$ cat src/rtl/spike_pkg.sv
// Shared constants and event packing for the spike run-length encoder.
// Event layout: kind in the MSB, silent-step count in the low bits.
package spike_pkg;

  localparam int DEFAULT_GAP_W = 7;
  localparam int DEFAULT_DEPTH = 4;

  localparam logic KIND_SPIKE  = 1'b0;
  localparam logic KIND_SILENT = 1'b1;

  function automatic logic [DEFAULT_GAP_W:0] make_event(
    input logic                     kind,
    input logic [DEFAULT_GAP_W-1:0] gap
  );
    return {kind, gap};
  endfunction

endpackage

$ cat src/rtl/sync_fifo.sv
// First-word-fall-through FIFO with registered storage and an occupancy count.
// The head word is read straight from storage, so a push shows up one cycle later.
module sync_fifo #(
  parameter int WIDTH = 8,
  parameter int DEPTH = 4
) (
  input  logic                     clk,
  input  logic                     rst,
  input  logic                     push,
  input  logic [WIDTH-1:0]         push_data,
  input  logic                     pop,
  output logic [WIDTH-1:0]         pop_data,
  output logic                     full,
  output logic                     empty,
  output logic [$clog2(DEPTH):0]   level
);

  localparam int AW = $clog2(DEPTH);

  logic [WIDTH-1:0] mem [DEPTH];
  logic [AW-1:0]    wr_ptr;
  logic [AW-1:0]    rd_ptr;
  logic             do_push;
  logic             do_pop;

  assign full    = (level == (AW+1)'(DEPTH));
  assign empty   = (level == '0);
  assign do_pop  = pop && !empty;
  assign do_push = push && (!full || do_pop);

  // When empty, keep showing the most recently popped word so the bus stays stable.
  assign pop_data = empty ? mem[rd_ptr - AW'(1)] : mem[rd_ptr];

  always_ff @(posedge clk) begin
    if (rst) begin
      wr_ptr <= '0;
      rd_ptr <= '0;
      level  <= '0;
      for (int i = 0; i < DEPTH; i++) begin
        mem[i] <= '0;
      end
    end else begin
      if (do_push) begin
        mem[wr_ptr] <= push_data;
        wr_ptr      <= wr_ptr + AW'(1);
      end
      if (do_pop) begin
        rd_ptr <= rd_ptr + AW'(1);
      end
      case ({do_push, do_pop})
        2'b10:   level <= level + (AW+1)'(1);
        2'b01:   level <= level - (AW+1)'(1);
        default: level <= level;
      endcase
    end
  end

endmodule

$ cat src/rtl/spike_rle_encoder.sv
// Run-length encoder for a 1-bit spike train: counts silent timesteps and emits
// one event per spike, per saturated run, or per flushed run, into a small FIFO.
module spike_rle_encoder
  import spike_pkg::*;
#(
  parameter int GAP_W = DEFAULT_GAP_W,
  parameter int DEPTH = DEFAULT_DEPTH
) (
  input  logic                     clk,
  input  logic                     rst,
  input  logic                     en,
  input  logic                     spike,
  input  logic                     flush,
  output logic [GAP_W:0]           out_data,
  output logic                     out_valid,
  input  logic                     out_ready,
  output logic [$clog2(DEPTH):0]   fifo_level,
  output logic                     overflow
);

  localparam logic [GAP_W-1:0] GAP_MAX = '1;

  logic [GAP_W-1:0] gap;
  logic [GAP_W-1:0] gap_inc;
  logic [GAP_W-1:0] next_gap;
  logic [GAP_W-1:0] push_gap;
  logic             push_kind;
  logic             push;
  logic [GAP_W:0]   push_data;
  logic             fifo_full;
  logic             fifo_empty;
  logic             pop;

  assign gap_inc = gap + GAP_W'(1);

  // A run that would reach the all-ones count is closed out as a silent token
  // so the counter never wraps; a flush on a silent strobe includes that strobe.
  always_comb begin
    push      = 1'b0;
    push_kind = KIND_SPIKE;
    push_gap  = gap;
    next_gap  = gap;
    if (en) begin
      if (spike) begin
        push     = 1'b1;
        next_gap = '0;
      end else if (flush || gap_inc == GAP_MAX) begin
        push      = 1'b1;
        push_kind = KIND_SILENT;
        push_gap  = gap_inc;
        next_gap  = '0;
      end else begin
        next_gap = gap_inc;
      end
    end else if (flush && gap != '0) begin
      push      = 1'b1;
      push_kind = KIND_SILENT;
      next_gap  = '0;
    end
  end

  generate
    if (GAP_W == DEFAULT_GAP_W) begin : g_pack_default
      assign push_data = make_event(push_kind, push_gap);
    end else begin : g_pack_generic
      assign push_data = {push_kind, push_gap};
    end
  endgenerate

  assign out_valid = !fifo_empty;
  assign pop       = out_valid && out_ready;

  always_ff @(posedge clk) begin
    if (rst) begin
      gap      <= '0;
      overflow <= 1'b0;
    end else begin
      gap <= next_gap;
      if (push && fifo_full && !pop) begin
        overflow <= 1'b1;
      end
    end
  end

  sync_fifo #(
    .WIDTH (GAP_W + 1),
    .DEPTH (DEPTH)
  ) u_fifo (
    .clk       (clk),
    .rst       (rst),
    .push      (push),
    .push_data (push_data),
    .pop       (pop),
    .pop_data  (out_data),
    .full      (fifo_full),
    .empty     (fifo_empty),
    .level     (fifo_level)
  );

endmodule
$ cat config.mk
export PLATFORM = ihp-sg13g2
export DESIGN_NAME = spike_rle_encoder
export DESIGN_NICKNAME = d
export VERILOG_FILES = /design/src/rtl/spike_pkg.sv /design/src/rtl/sync_fifo.sv /design/src/rtl/spike_rle_encoder.sv
export SDC_FILE = /design/constraint.sdc
export NUM_CORES = 1
export LEC_CHECK = 0
export BUFFER_PORTS_ARGS = -buffer_cell sg13g2_buf_4
export CAP_MARGIN = 20
export CELL_PAD_IN_SITES_DETAIL_PLACEMENT = 0
export CELL_PAD_IN_SITES_GLOBAL_PLACEMENT = 2
export CORE_UTILIZATION = 45
export CTS_CLUSTER_DIAMETER = 40
export DETAILED_ROUTE_END_ITERATION = 16
export PLACE_DENSITY = 0.93
export SLEW_MARGIN = 20
export SYNTH_ARGS = -nofsm -noshare
export SYNTH_HDL_FRONTEND = slang
export SYNTH_HIERARCHICAL = 1
export SYNTH_SLANG_ARGS = --single-unit
$ cat constraint.sdc
create_clock -name clk -period 3.96 [get_ports clk]
set_input_delay 0.198 -clock clk [delete_from_list [all_inputs] [get_ports clk]]
set_output_delay 0.198 -clock clk [all_outputs]
set_load 0.005 [all_outputs]
======== Yosys cells after proc, flatten, opt, wreduce, memory -nomap -nowiden ========
Memories as Yosys holds them, arrays and structs flattened. A register that Yosys moved wholly into a read port is not among the register bits.
Cells that the tools add are included.
word-level totals
  flip-flop bits (word level) ............. 15
  bits in latches ......................... 0
  bits in writable memories ............... 32
  bits in read-only memories .............. 0
  input bits .............................. 6
  output and inout bits ................... 13
  logic and storage cells ................. 57
  memories ................................ 1
memories
  name        depth  width  read ports  clocked after memory_dff  wr ports  RTL line         text
  u_fifo.mem  4      8      2           1                         4         sync_fifo.sv:20  logic [WIDTH-1:0] mem [DEPTH];
operators by class
  add/sub/neg operators ................... 6
  multiply operators ...................... 0
  div/mod/pow operators ................... 0
  magnitude comparators ................... 0
  eq/ne operators ......................... 4
  shift-type cells ........................ 0
  multiplexer cells ....................... 25
  bitwise operators ....................... 0
  reduce and logical (&&, ||, !) cells .... 16
operators with widths
  operator                                          number
  two-way mux 7 bit                                 7
  two-way mux 8 bit                                 2
  two-way mux 1 bit                                 12
  OR reduction 8 bit                                1
  adder 7 x 1 -> 7 bit, second input constant       1
  == test 7 bit, second input constant              1
  nonzero test 7 bit                                1
  logical AND 1 bit                                 6
  two-way mux 2 bit                                 3
  one-hot mux 3 bit (2 select lines)                1
  adder 2 x 1 -> 2 bit, second input constant       2
  nonzero test 2 bit                                2
  adder 3 x 1 -> 3 bit, second input constant       1
  == test 3 bit, second input constant              1
  logical NOT 1 bit                                 3
  logical NOT 3 bit                                 1
  subtractor 3 x 1 -> 3 bit, second input constant  1
  == test 2 x 1 -> 1 bit, second input constant     1
  == test 2 bit, second input constant              1
  logical OR 1 bit                                  2
  subtractor 2 x 1 -> 2 bit, second input constant  1

======== Depth between registers and ports, before layout ========
Gate-level depths: netlist of the first run.
  depth in word-level cells ............... 12
  mapped depth ............................ 11
  depth with buffers taken out ............ 7

======== Modules after synthesis ========
The synthesis of the first run kept the hierarchy.
by module, submodules not included
  module             instances  cells an instance  area an instance (um^2)  seq. area each (um^2)
  sync_fifo          1          230                4,405.4                  2,008.5
  spike_rle_encoder  1          89                 1,221.1                  391.9

======== Worst setup path before layout of the first run ========
OpenSTA, ideal clock, no wires.
  kind .................................... flip-flop to flip-flop
  start ................................... register gap[4]
  end ..................................... memory u_fifo.mem[0][0]
  setup time .............................. 0.118 ns
  arrival time ............................ 1.354 ns
  data required time ...................... 3.842 ns
  slack ................................... 2.488 ns
  cell stages (with the launch flop) ...... 11
  path buffers ............................ 3
  clock period less this slack ............ 1.472 ns
  path through ............................ dfrbpq_1 -> nand4_1 -> or2_2 -> buf_4 -> a21oi_1 -> buf_4 -> inv_1 -> a21oi_2 -> nand3b_1 -> buf_8 -> mux2_1
RTL lines
  item                    RTL line                 text
  from (decl)             spike_rle_encoder.sv:23  logic [GAP_W-1:0] gap;
  from (signal assigned)  spike_rle_encoder.sv:78  gap <= next_gap;
  to (decl)               sync_fifo.sv:20

==> summary.md, run 1 <==
| Metric | Value |
|---|---|
| Post CTS Setup Buffer Count | 0 |
| PD cells | roughly 150 nW/um2 |
| Most frequent cells in the layout | nand2_1 (54), dfrbpq_1 (49), tiehi (49) |
| Flops & latches, synth | 49 |
| Clock tree buffer depth | 2 |
| Outcome | finished, final reports clean |
| Final #Nets | between 300 and 400 |
| Share of the yosys chip area belonging to registers | between 40% and 50% |
| Post-DP HPWL | 6890 um |
| Leakage | between 300 and 400 nW |
| End of the worst register-to-register path | u_fifo/mem[0][1]$_SDFFCE_PN0P_ |
| Endpoints failing setup | 0 |
| Grt peak-use layer | Metal2 |
| Tap Cells | 0 |
| Worst Path Required | 4.08 ns |
| Largest net degree at the start of global routing | 9 |
| Antenna cells | 0 |
| Antenna Nets Post-Route | 0 |
| DRT Pass-1 Iters | 4 |
| Core area | between 10,000 and 15,000 um2 |
| Final min period | roughly 1.9 ns |
| MaxCap Viol Count | 0 |
| Num CTS Buffers | 9 |
| Metal2 Use GR | between 15 and 20% |
| Worst-case reg-to-reg path depth | 8 |
| Post-synthesis cell area | around 5600 um2 |
| Clk slew on worst S/H paths | about 0.05 ns |
| DR WL/cell | roughly 23 um |
| Post-Route WL | 9210 um |
| CP max FO | 8 |
| Slew headroom | between 70% and 80% |
| Area growth syn-to-layout | 10.6% |
| Worst slew pin tran | roughly 0.56 ns |
| Max IR drop VDD | between 3000 and 4000 uV |
| Commonest non-fill, non-tap cell in the layout | nand2_1 |
| Grt total ovfl | 0 |
| Final Hold Viols | 0 |
| Post-Synthesis Cells | ~320 |
| Antenna violations before repair | 0 |
| Clk Latency, worst-skew pair | roughly 0.24 ns |
| Setup crit end kind | register |
| Total negative slack | 0 ns |
| Starting density of the core | around 46% |
| Violation count after the first detailed-routing iteration | 113 |
| Vias | around 2.4k |
| Crit path kind | reg2reg |
| Total global-route track usage | under 10% |
| First-pass GRT wire length | between 15,000 and 20,000 um |
| Critical path arrival | ~2.1 ns |
| Worst Skew | 0.00610 ns |
| R2R Setup Slk | between 2 and 2.5 ns |
| Netlist cell types | 35 |
| Cts repair resizes | 0 |
| Share of layout cells above drive strength 1 | between 8 and 9% |
| I/O pin count | 19 |
| Pins Over Slew Limit | 0 |
| RSZ-0062 raised after global routing | false |
| Synth warnings | 4 |
| Metal4 Usage GRT | 0% |
| # H-tree levels | 3 |
| CTS tree | done |
| Width of the die | approximately 150 um |
| Die height | 147 um |
| Hold EP | gap[4]$_SDFFE_PP0P_ |
| Metal3 Routed Length | between 4000 and 5000 um |
| Final core occ | about half |
| Mean Syn Cell Area | 17.6 um2 |
| Port buffer count | 18 |
| Routed length on Metal2 | between 4000 and 5000 um |
| WHS Path Cells | 4 |
| Clk sink count | 49 |
| Hold_sp | rst |
| Type of origin of the critical path | register |
| Fmax | between 500 and 600 MHz |
| Row Count | 29 |
| Worst R2R Start | gap[0]$_SDFFE_PP0P_ |
| Power consumption | around 950 uW |
| Area of the die | between 20,000 and 25,000 um2 |
| Root Driver | buf_4 |
| Hold-fix buffers at CTS | 0 |
| DR WL Metal4 | 131 um |
| Crit path from | gap[0]$_SDFFE_PP0P_ |
| Final Cycle Share | between 40% and 50% |
| Max-fanout violation count | 0 |
| DR vias/cell | between 6 and 7 |
| Gpl congestion | around 0.45 |
| Vias in the first global route | 2,491 |
| Hold WC Path Type | in2reg |
| DRC Markers | 0 |
| Metal3 Usage GRT | around a tenth |
==> where the power goes <==
part           internal [mW]  switching, mW  total, mW
sequential             0.674        0.00365      0.677
clock                 0.0892          0.115      0.204
combinational         0.0325         0.0409     0.0734
==> through the flow <==
| stage | hold WS [ns] | setup WS, ns | instances | area, um2 |
|---|---|---|---|---|
| after detailed placement | 0.303 | 1.99 | 382 | 6060 |
| after global routing | 0.216 | 1.80 | 398 | 6230 |
| after CTS | 0.217 | 1.99 | 398 | 6230 |
| after floorplan | 0.287 | 2.49 | 366 | 5970 |
| after global placement | 0.298 | 2.08 | 382 | 6060 |
| final | 0.229 | 2.01 | 398 | 6230 |
==> flip-flops by register name (all words and copies together) (netlist names), named ones only <==
| signal | cells |
|---|---|
| gap | 7 |
| overflow | 1 |
| u_fifo/level | 3 |
| u_fifo/mem | 32 |
| u_fifo/rd_ptr | 2 |
| u_fifo/wr_ptr | 2 |
==> routing by layer <==
metal | up-vias | share of wire [%]
Metal1 | 1271 | -
Metal2 | 1080 | 52
Metal3 | 41 | 46
Metal4 | 4 | 1.4
Metal5 | - | 0.20
==> cell usage after synthesis (all sizes together) <==
cell type,n,area [um2]
nand2,54,392
xor2,4,58.1
or2,2,20.0
dlygate4sd2,1,14.5
dfrbpq,49,2400
o21ai,6,54.4
nor2b,24,218
xnor2,9,131
nand4,8,87.1
nor4,4,43.5
nor3,7,63.5
a21o,5,63.5
a221oi,1,14.5
nand3,14,127
and4,1,14.5
a21oi,34,330
nand3b,8,102
and3,1,12.7
or4,1,16.3
mux2,16,290
mux4,16,610
tiehi,2,14.5
or3,2,27.2
nor2,12,90.7
and2,2,18.1
nand2b,8,72.6
buf,21,303
inv,7,38.1
==> cell type report <==
type | instances | area, um2
Sequential cell | 49 | 2400
Fill cell | 714 | 5980
Timing Repair Buffer | 38 | 406
Clock buffer | 9 | 131
Multi-Input combinational cell | 239 | 2860
Inverter | 7 | 38.1
Clock inverter | 7 | 38.1
Tie cell | 49 | 356
==> how the worst max path moves through the flow <==
stage	end	cells after the start	slack [ns]
after floorplan	u_fifo/mem[0][0]$_SDFFCE_PN0P_	10	2.49
after global placement	u_fifo/mem[0][1]$_SDFFCE_PN0P_	8	2.08
after detailed placement	u_fifo/mem[0][6]$_SDFFCE_PN0P_	8	1.99
after CTS	u_fifo/mem[0][1]$_SDFFCE_PN0P_	8	1.99
after global routing	u_fifo/mem[0][1]$_SDFFCE_PN0P_	8	1.80
final	u_fifo/mem[0][1]$_SDFFCE_PN0P_	8	2.01
==> cell families after synthesis <==
logic type,count (synthesis),share of synthesized area (%)
other cells,2,0.258
mux,32,16.0
xor+xnor,13,3.35
flops,49,42.7
buf+inv,29,6.32
simple gates,148,23.2
compound gates,46,8.22
==> critical path, stage by stage, from the launching register on <==
cell	delay, ns
dfrbpq_1	0.22
buf_1	0.16
nand3b_1	0.15
or2_2	0.20
a21oi_1	0.21
inv_1	0.08
a21oi_2	0.09
nand3b_1	0.49
mux2_1	0.24
Note: power is estimated with default switching activity, not from simulation.
==> run 2, diff against run 1 <==
Settings changed: CORE_UTILIZATION 45 to 38, PLACE_DENSITY 0.93 to 0.84.
Clock period 3.96 ns to 1.6 ns, I/O delays scaled along.
==> run 2 against run 1 <==
  * Final area rose by 3.5%
  * Clock skew fell by 0.00072 ns
  * Highest routed layer unchanged
  * Final cell count rose by 6.0%
  * Wire length rose by 9.4%
  * Total power rose by 150%
  * Utilization fell by 5.5 points
  * Register-to-register slack got worse by 1.9 ns
  * Sequential share of layout area fell by 1.3 points
==> summary.md, run 2 (same netlist as run 1, synthesis figures left out) <==
| Metric | Value |
|---|---|
| Power consumption | ~2.4 mW |
| Num CTS Buffers | 9 |
| Clk slew on worst S/H paths | approximately 0.050 ns |
| Violation count after the first detailed-routing iteration | ~170 |
| Gpl congestion | roughly 0.46 |
| Critical path arrival | 1.60 ns |
| Max-fanout violation count | 0 |
| CTS tree | done |
| Leakage | 503 nW |
| CP max FO | 6 |
| Vias | between 2k and 2.5k |
| Max IR drop VDD | 6300 uV |
| Core area | roughly 14,000 um2 |
| Crit path buf inv count | 1 |
| Clk sink count | 49 |
| Final Hold Viols | 0 |
| Biggest regs | u_fifo/mem: 32 flops, gap: 7 flops, u_fifo/level: 3 flops |
| Most flop-heavy register | u_fifo/mem |
| CP Depth | 8 |
| Row Count | 31 |
| DR WL/cell | around 24 um |
| RSZ-0062 raised after global routing | false |
| MaxCap Viol Count | 0 |
| Antenna cells | 0 |
| Final min period | 1.51 ns |
| Metal3 Usage GRT | ~9.6% |
| Worst-case reg-to-reg path depth | 8 |
| Antenna Nets Post-Route | 0 |
| Total global-route track usage | 5.92% |
| Commonest non-fill, non-tap cell in the layout | nand2_1 |
| Final #Nets | about 420 |
| Area of the die | 24,500 um2 |
| Tap Cells | 0 |
| Final Cycle Share | between 90% and 100% |
| Outcome | finished, final reports clean |
| Worst Skew | around 0.0054 ns |
| Post-DP HPWL | 7550 um |
| Filler cells | just under 900 |
| Endpoints failing setup | 0 |
| Worst-path cell chain | nand4_1, or2_2, a21oi_2, buf_1, nor2b_1, and2_1, nor2_1, a221oi_1 |
| Delay-heaviest family, CP | simple AND/OR/NAND/NOR gates |
| Die height | ~160 um |
| PD cells | around 370 nW/um2 |
| Clk Latency, worst-skew pair | approximately 0.23 ns |
| Area growth syn-to-layout | 14.5% |
| Total negative slack | 0 ns |
| Slew headroom | 82.1% |
| Critical-path top delay cell | dfrbpq_1 |
| Port buffer count | 18 |
| DR vias/cell | slightly below 6 |
| Metal4 Usage GRT | 0% |
| Grt peak-use layer | Metal2 |
| Root Driver | buf_4 |
| Crit path kind | reg2reg |
| Largest net degree at the start of global routing | 9 |
| Share of layout cells above drive strength 1 | 9.72% |
| Slowest stage delay, CP | 0.25 ns |
| Metal2 Use GR | between 10% and 20% |
| DRC Markers | 0 |
| # H-tree levels | 3 |
| Hold WC Path Type | in2reg |
| Clock tree buffer depth | 2 |
| Width of the die | between 150 and 200 um |
| Worst slew pin tran | between 0.4 and 0.5 ns |
| Type of origin of the critical path | register |
| DRT Pass-1 Iters | 4 |
| Antenna violations before repair | 0 |
| Fmax | 664 MHz |
| Worst Path Required | between 1.5 and 2 ns |
| Most frequent cells in the layout | nand2_1 (54), dfrbpq_1 (49), tiehi (49) |
| Grt total ovfl | 0 |
| Setup crit end kind | register |
| Starting density of the core | 39.7% |
| Pins Over Slew Limit | 0 |
| Vias in the first global route | 2,645 |
| WHS Path Cells | 4 |
| I/O pin count | 19 |
| First-pass GRT wire length | ~16,000 um |
| Max reg flops | 32 |
| Post-Route WL | 10,100 um |
-- run 2: worst reg2reg max path, stage delays in order, from the launching register on --
cell      delay, ns
dfrbpq_1       0.25
nand4_1        0.18
or2_2          0.18
a21oi_2        0.12
buf_1          0.16
nor2b_1        0.17
and2_1         0.15
nor2_1         0.04
a221oi_1       0.13
-- run 2: final timing paths --
check	startpoint	to	slack, ns
max	gap[4]$_SDFFE_PP0P_	u_fifo/level[1]$_SDFFE_PP0P_	0.09
min	en	gap[0]$_SDFFE_PP0P_	0.15
max reg2reg	gap[4]$_SDFFE_PP0P_	u_fifo/level[1]$_SDFFE_PP0P_	0.09
min reg2reg	u_fifo/mem[2][6]$_SDFFCE_PN0P_	u_fifo/mem[2][6]$_SDFFCE_PN0P_	0.31
-- run 2: stage by stage --
| step | util, % | std cells | setup WS (ns) | area (um2) | hold WS [ns] |
|---|---|---|---|---|---|
| after detailed placement | 43.7 | 400 | 0.0634 | 6200 | 0.261 |
| after global routing | 45.5 | 422 | 0.00996 | 6440 | 0.131 |
| final | 45.5 | 422 | 0.0934 | 6440 | 0.146 |
| after CTS | 44.9 | 416 | 0.0302 | 6370 | 0.00660 |
| after global placement | 43.7 | 400 | 0.157 | 6200 | 0.257 |
| after floorplan | - | 366 | 0.128 | 5970 | 0.203 |
-- run 2: routing by layer --
metal	wire (um)	vias up
Metal3	4560	33
Metal2	5260	1094
Metal5	7	-
Metal4	235	2
Metal1	-	1328
-- run 2: repair_timing --
action,CTS,global route
hold buffers,0,1
hold endpoints to repair,0,1
setup buffers,0,5
setup endpoints to repair,0,27
gates resized for setup,0,1
-- run 2: layout make-up --
type | instances | area [um2] | share of cell area (%)
clock buffers | 9 | 131 | 2.03
clock inverters | 7 | 38.1 | 0.591
inverters | 7 | 38.1 | 0.591
multi-input cells | 239 | 2860 | 44.4
flip-flops and latches | 49 | 2400 | 37.3
tie cells | 49 | 356 | 5.52
repair buffers | 62 | 619 | 9.60
-- run 2: report_power, final --
group / total, mW / switching [mW] / internal (mW)
clock network: 0.508 / 0.286 / 0.221
registers: 1.68 / 0.00912 / 1.67
logic: 0.196 / 0.106 / 0.0895
==> run 3, diff against run 2 <==
Settings changed: ABC_CLOCK_PERIOD_IN_PS from default to 1600, CORE_MARGIN from default to 17.
==> run 3 against run 2 <==
  * Critical path depth did not move
  * Register-to-register slack better by 0.03 ns
  * Via count fell by 2.5%
  * Largest cell class unchanged
==> summary.md, run 3 (same netlist as run 1, synthesis figures left out) <==
| Metric | Value |
|---|---|
| Post-Route WL | 9680 um |
| Crit path kind | reg2reg |
| Clk Latency, worst-skew pair | 0.24 ns |
| Core area | ~14,000 um2 |
| # H-tree levels | 3 |
| Total global-route track usage | 5.82% |
| CP max FO | 7 |
| Tap Cells | 0 |
| Final min period | 1.48 ns |
| Max-fanout violation count | 0 |
| Critical path arrival | 1.58 ns |
| Outcome | finished, final reports clean |
| Total negative slack | 0 ns |
| First-pass GRT wire length | 15,800 um |
| Die height | between 150 and 200 um |
| Num CTS Buffers | 9 |
| Max reg flops | 32 |
| Fmax | 676 MHz |
| R2R Setup Slk | about 0.12 ns |
| Final worst slack | 0.120 ns |
| Power consumption | around 2.4 mW |
| Leakage | approximately 500 nW |
| Multi-input gate area | around 2900 um2 |
| Antenna violations before repair | 0 |
| CTS tree | done |
| Starting density of the core | 39.7% |
| Routed length on Metal2 | between 5000 and 6000 um |
| Worst R2R Start | gap[3]$_SDFFE_PP0P_ |
| Clock tree buffer depth | 2 |
| DRC Markers | 0 |
| Worst-case reg-to-reg path depth | 8 |
| DR WL Metal4 | 61 um |
| RSZ-0062 raised after global routing | false |
| Worst slew pin tran | approximately 0.45 ns |
| End of the worst register-to-register path | u_fifo/level[1]$_SDFFE_PP0P_ |
| Endpoints failing setup | 0 |
| Worst Path Required | 1.70 ns |
| Area growth syn-to-layout | 13.3% |
| Metal3 Routed Length | around 4400 um |
| Final #Nets | 416 |
| Gpl congestion | approximately 0.47 |
| Vias in the first global route | roughly 2.5k |
| Setup crit end kind | register |
| Width of the die | 156 um |
| DR WL/cell | around 23 um |
| Hold-fix buffers at CTS | 0 |
| Hold EP | gap[0]$_SDFFE_PP0P_ |
| Antenna Nets Post-Route | 0 |
| Violation count after the first detailed-routing iteration | between 90 and 100 |
| Most frequent cells in the layout | nand2_1 (54), dfrbpq_1 (49), tiehi (49) |
| Most flop-heavy register | u_fifo/mem |
| Type of origin of the critical path | register |
| Share of layout cells above drive strength 1 | 9.40% |
| DRT Pass-1 Iters | 4 |
| Largest net degree at the start of global routing | 9 |
| Hold_sp | en |
| Final Hold Viols | 0 |
| Clk slew on worst S/H paths | roughly 0.05 ns |
| Biggest regs | u_fifo/mem: 32 flops, gap: 7 flops, u_fifo/level: 3 flops |
| Antenna cells | 0 |
| Port buffer count | 18 |
| Worst Skew | roughly 0.0055 ns |
| MaxCap Viol Count | 0 |
| Pins Over Slew Limit | 0 |
| Register Area | 2400 um2 |
| Area of the die | approximately 24,000 um2 |
| Hold WC Path Type | in2reg |
| Commonest non-fill, non-tap cell in the layout | nand2_1 |
| Final Cycle Share | around 93% |
| Worst slack at placement | about 0.055 ns |
| Filler cells | ~850 |
| Root Driver | buf_4 |
| WHS Path Cells | 4 |
| Clk sink count | 49 |
| Vias | 2,395 |
| Post-DP HPWL | around 7500 um |
| DR vias/cell | between 5 and 6 |
| Max IR drop VDD | 3850 uV |
| Cells after DPL | 398 |
| PD cells | 373 nW/um2 |
| Grt total ovfl | 0 |
| I/O pin count | 19 |
| Fin cells | roughly 420 |
| Row Count | 31 |
| Slew headroom | between 80% and 90% |
[run 3: area by class of cell]
| type | count | area share [%] |
|---|---|---|
| multi-input combinational | 239 | 44.9 |
| sequential | 49 | 37.7 |
| timing repair buffer | 55 | 8.63 |
| tie | 49 | 5.58 |
| clock buffer | 9 | 2.05 |
| clock inverter | 7 | 0.598 |
| inverter | 7 | 0.598 |
[run 3: worst max path at each step]
stage                        start  slack, ns                             end  depth (start not counted)
2_1_floorplan  gap[4]$_SDFFE_PP0P_       0.13  u_fifo/mem[0][0]$_SDFFCE_PN0P_                         10
3_3_place_gp   gap[3]$_SDFFE_PP0P_       0.12    u_fifo/level[1]$_SDFFE_PP0P_                          8
3_5_place_dp   gap[5]$_SDFFE_PP0P_       0.06    u_fifo/level[1]$_SDFFE_PP0P_                          8
4_1_cts        gap[5]$_SDFFE_PP0P_       0.04    u_fifo/level[1]$_SDFFE_PP0P_                          8
5_1_grt        gap[3]$_SDFFE_PP0P_      0.001    u_fifo/level[1]$_SDFFE_PP0P_                          8
6_report       gap[3]$_SDFFE_PP0P_       0.12    u_fifo/level[1]$_SDFFE_PP0P_                          8
[run 3: metrics by stage]
step	util, %	instance area [um2]	hold slack, ns
global placement	43.6	6180	0.298
global route	45.0	6370	0.104
finish	45.0	6370	0.106
CTS	44.8	6340	0.0983
floorplan	-	5970	0.203
detailed placement	43.6	6180	0.300
[run 3: critical path: stages, from the launching register on]
cell and delay [ns]:
dfrbpq_1 0.26, nand4_1 0.17, or2_2 0.18, a21oi_2 0.12
buf_1 0.15, nor2b_1 0.17, and2_1 0.14, nor2_1 0.04
a221oi_1 0.12
[run 3: what timing repair did]
item,4_1_cts,5_1_grt
hold endpoints to repair,0,0
resized for setup,0,1
setup endpoints to repair,0,25
setup buffers,0,1
[run 3: where the power goes]
part / switching, mW / internal (mW)
clock: 0.286 / 0.221
sequential: 0.00952 / 1.67
combinational: 0.104 / 0.0879
total: 0.399 / 1.98
[run 3: metal layers]
metal / share of wire, % / GRT usage (%)
Metal2: 54 / 14.5
Metal3: 45 / 9.32
Metal5: 0 / 0
Metal4: 0.63 / 0
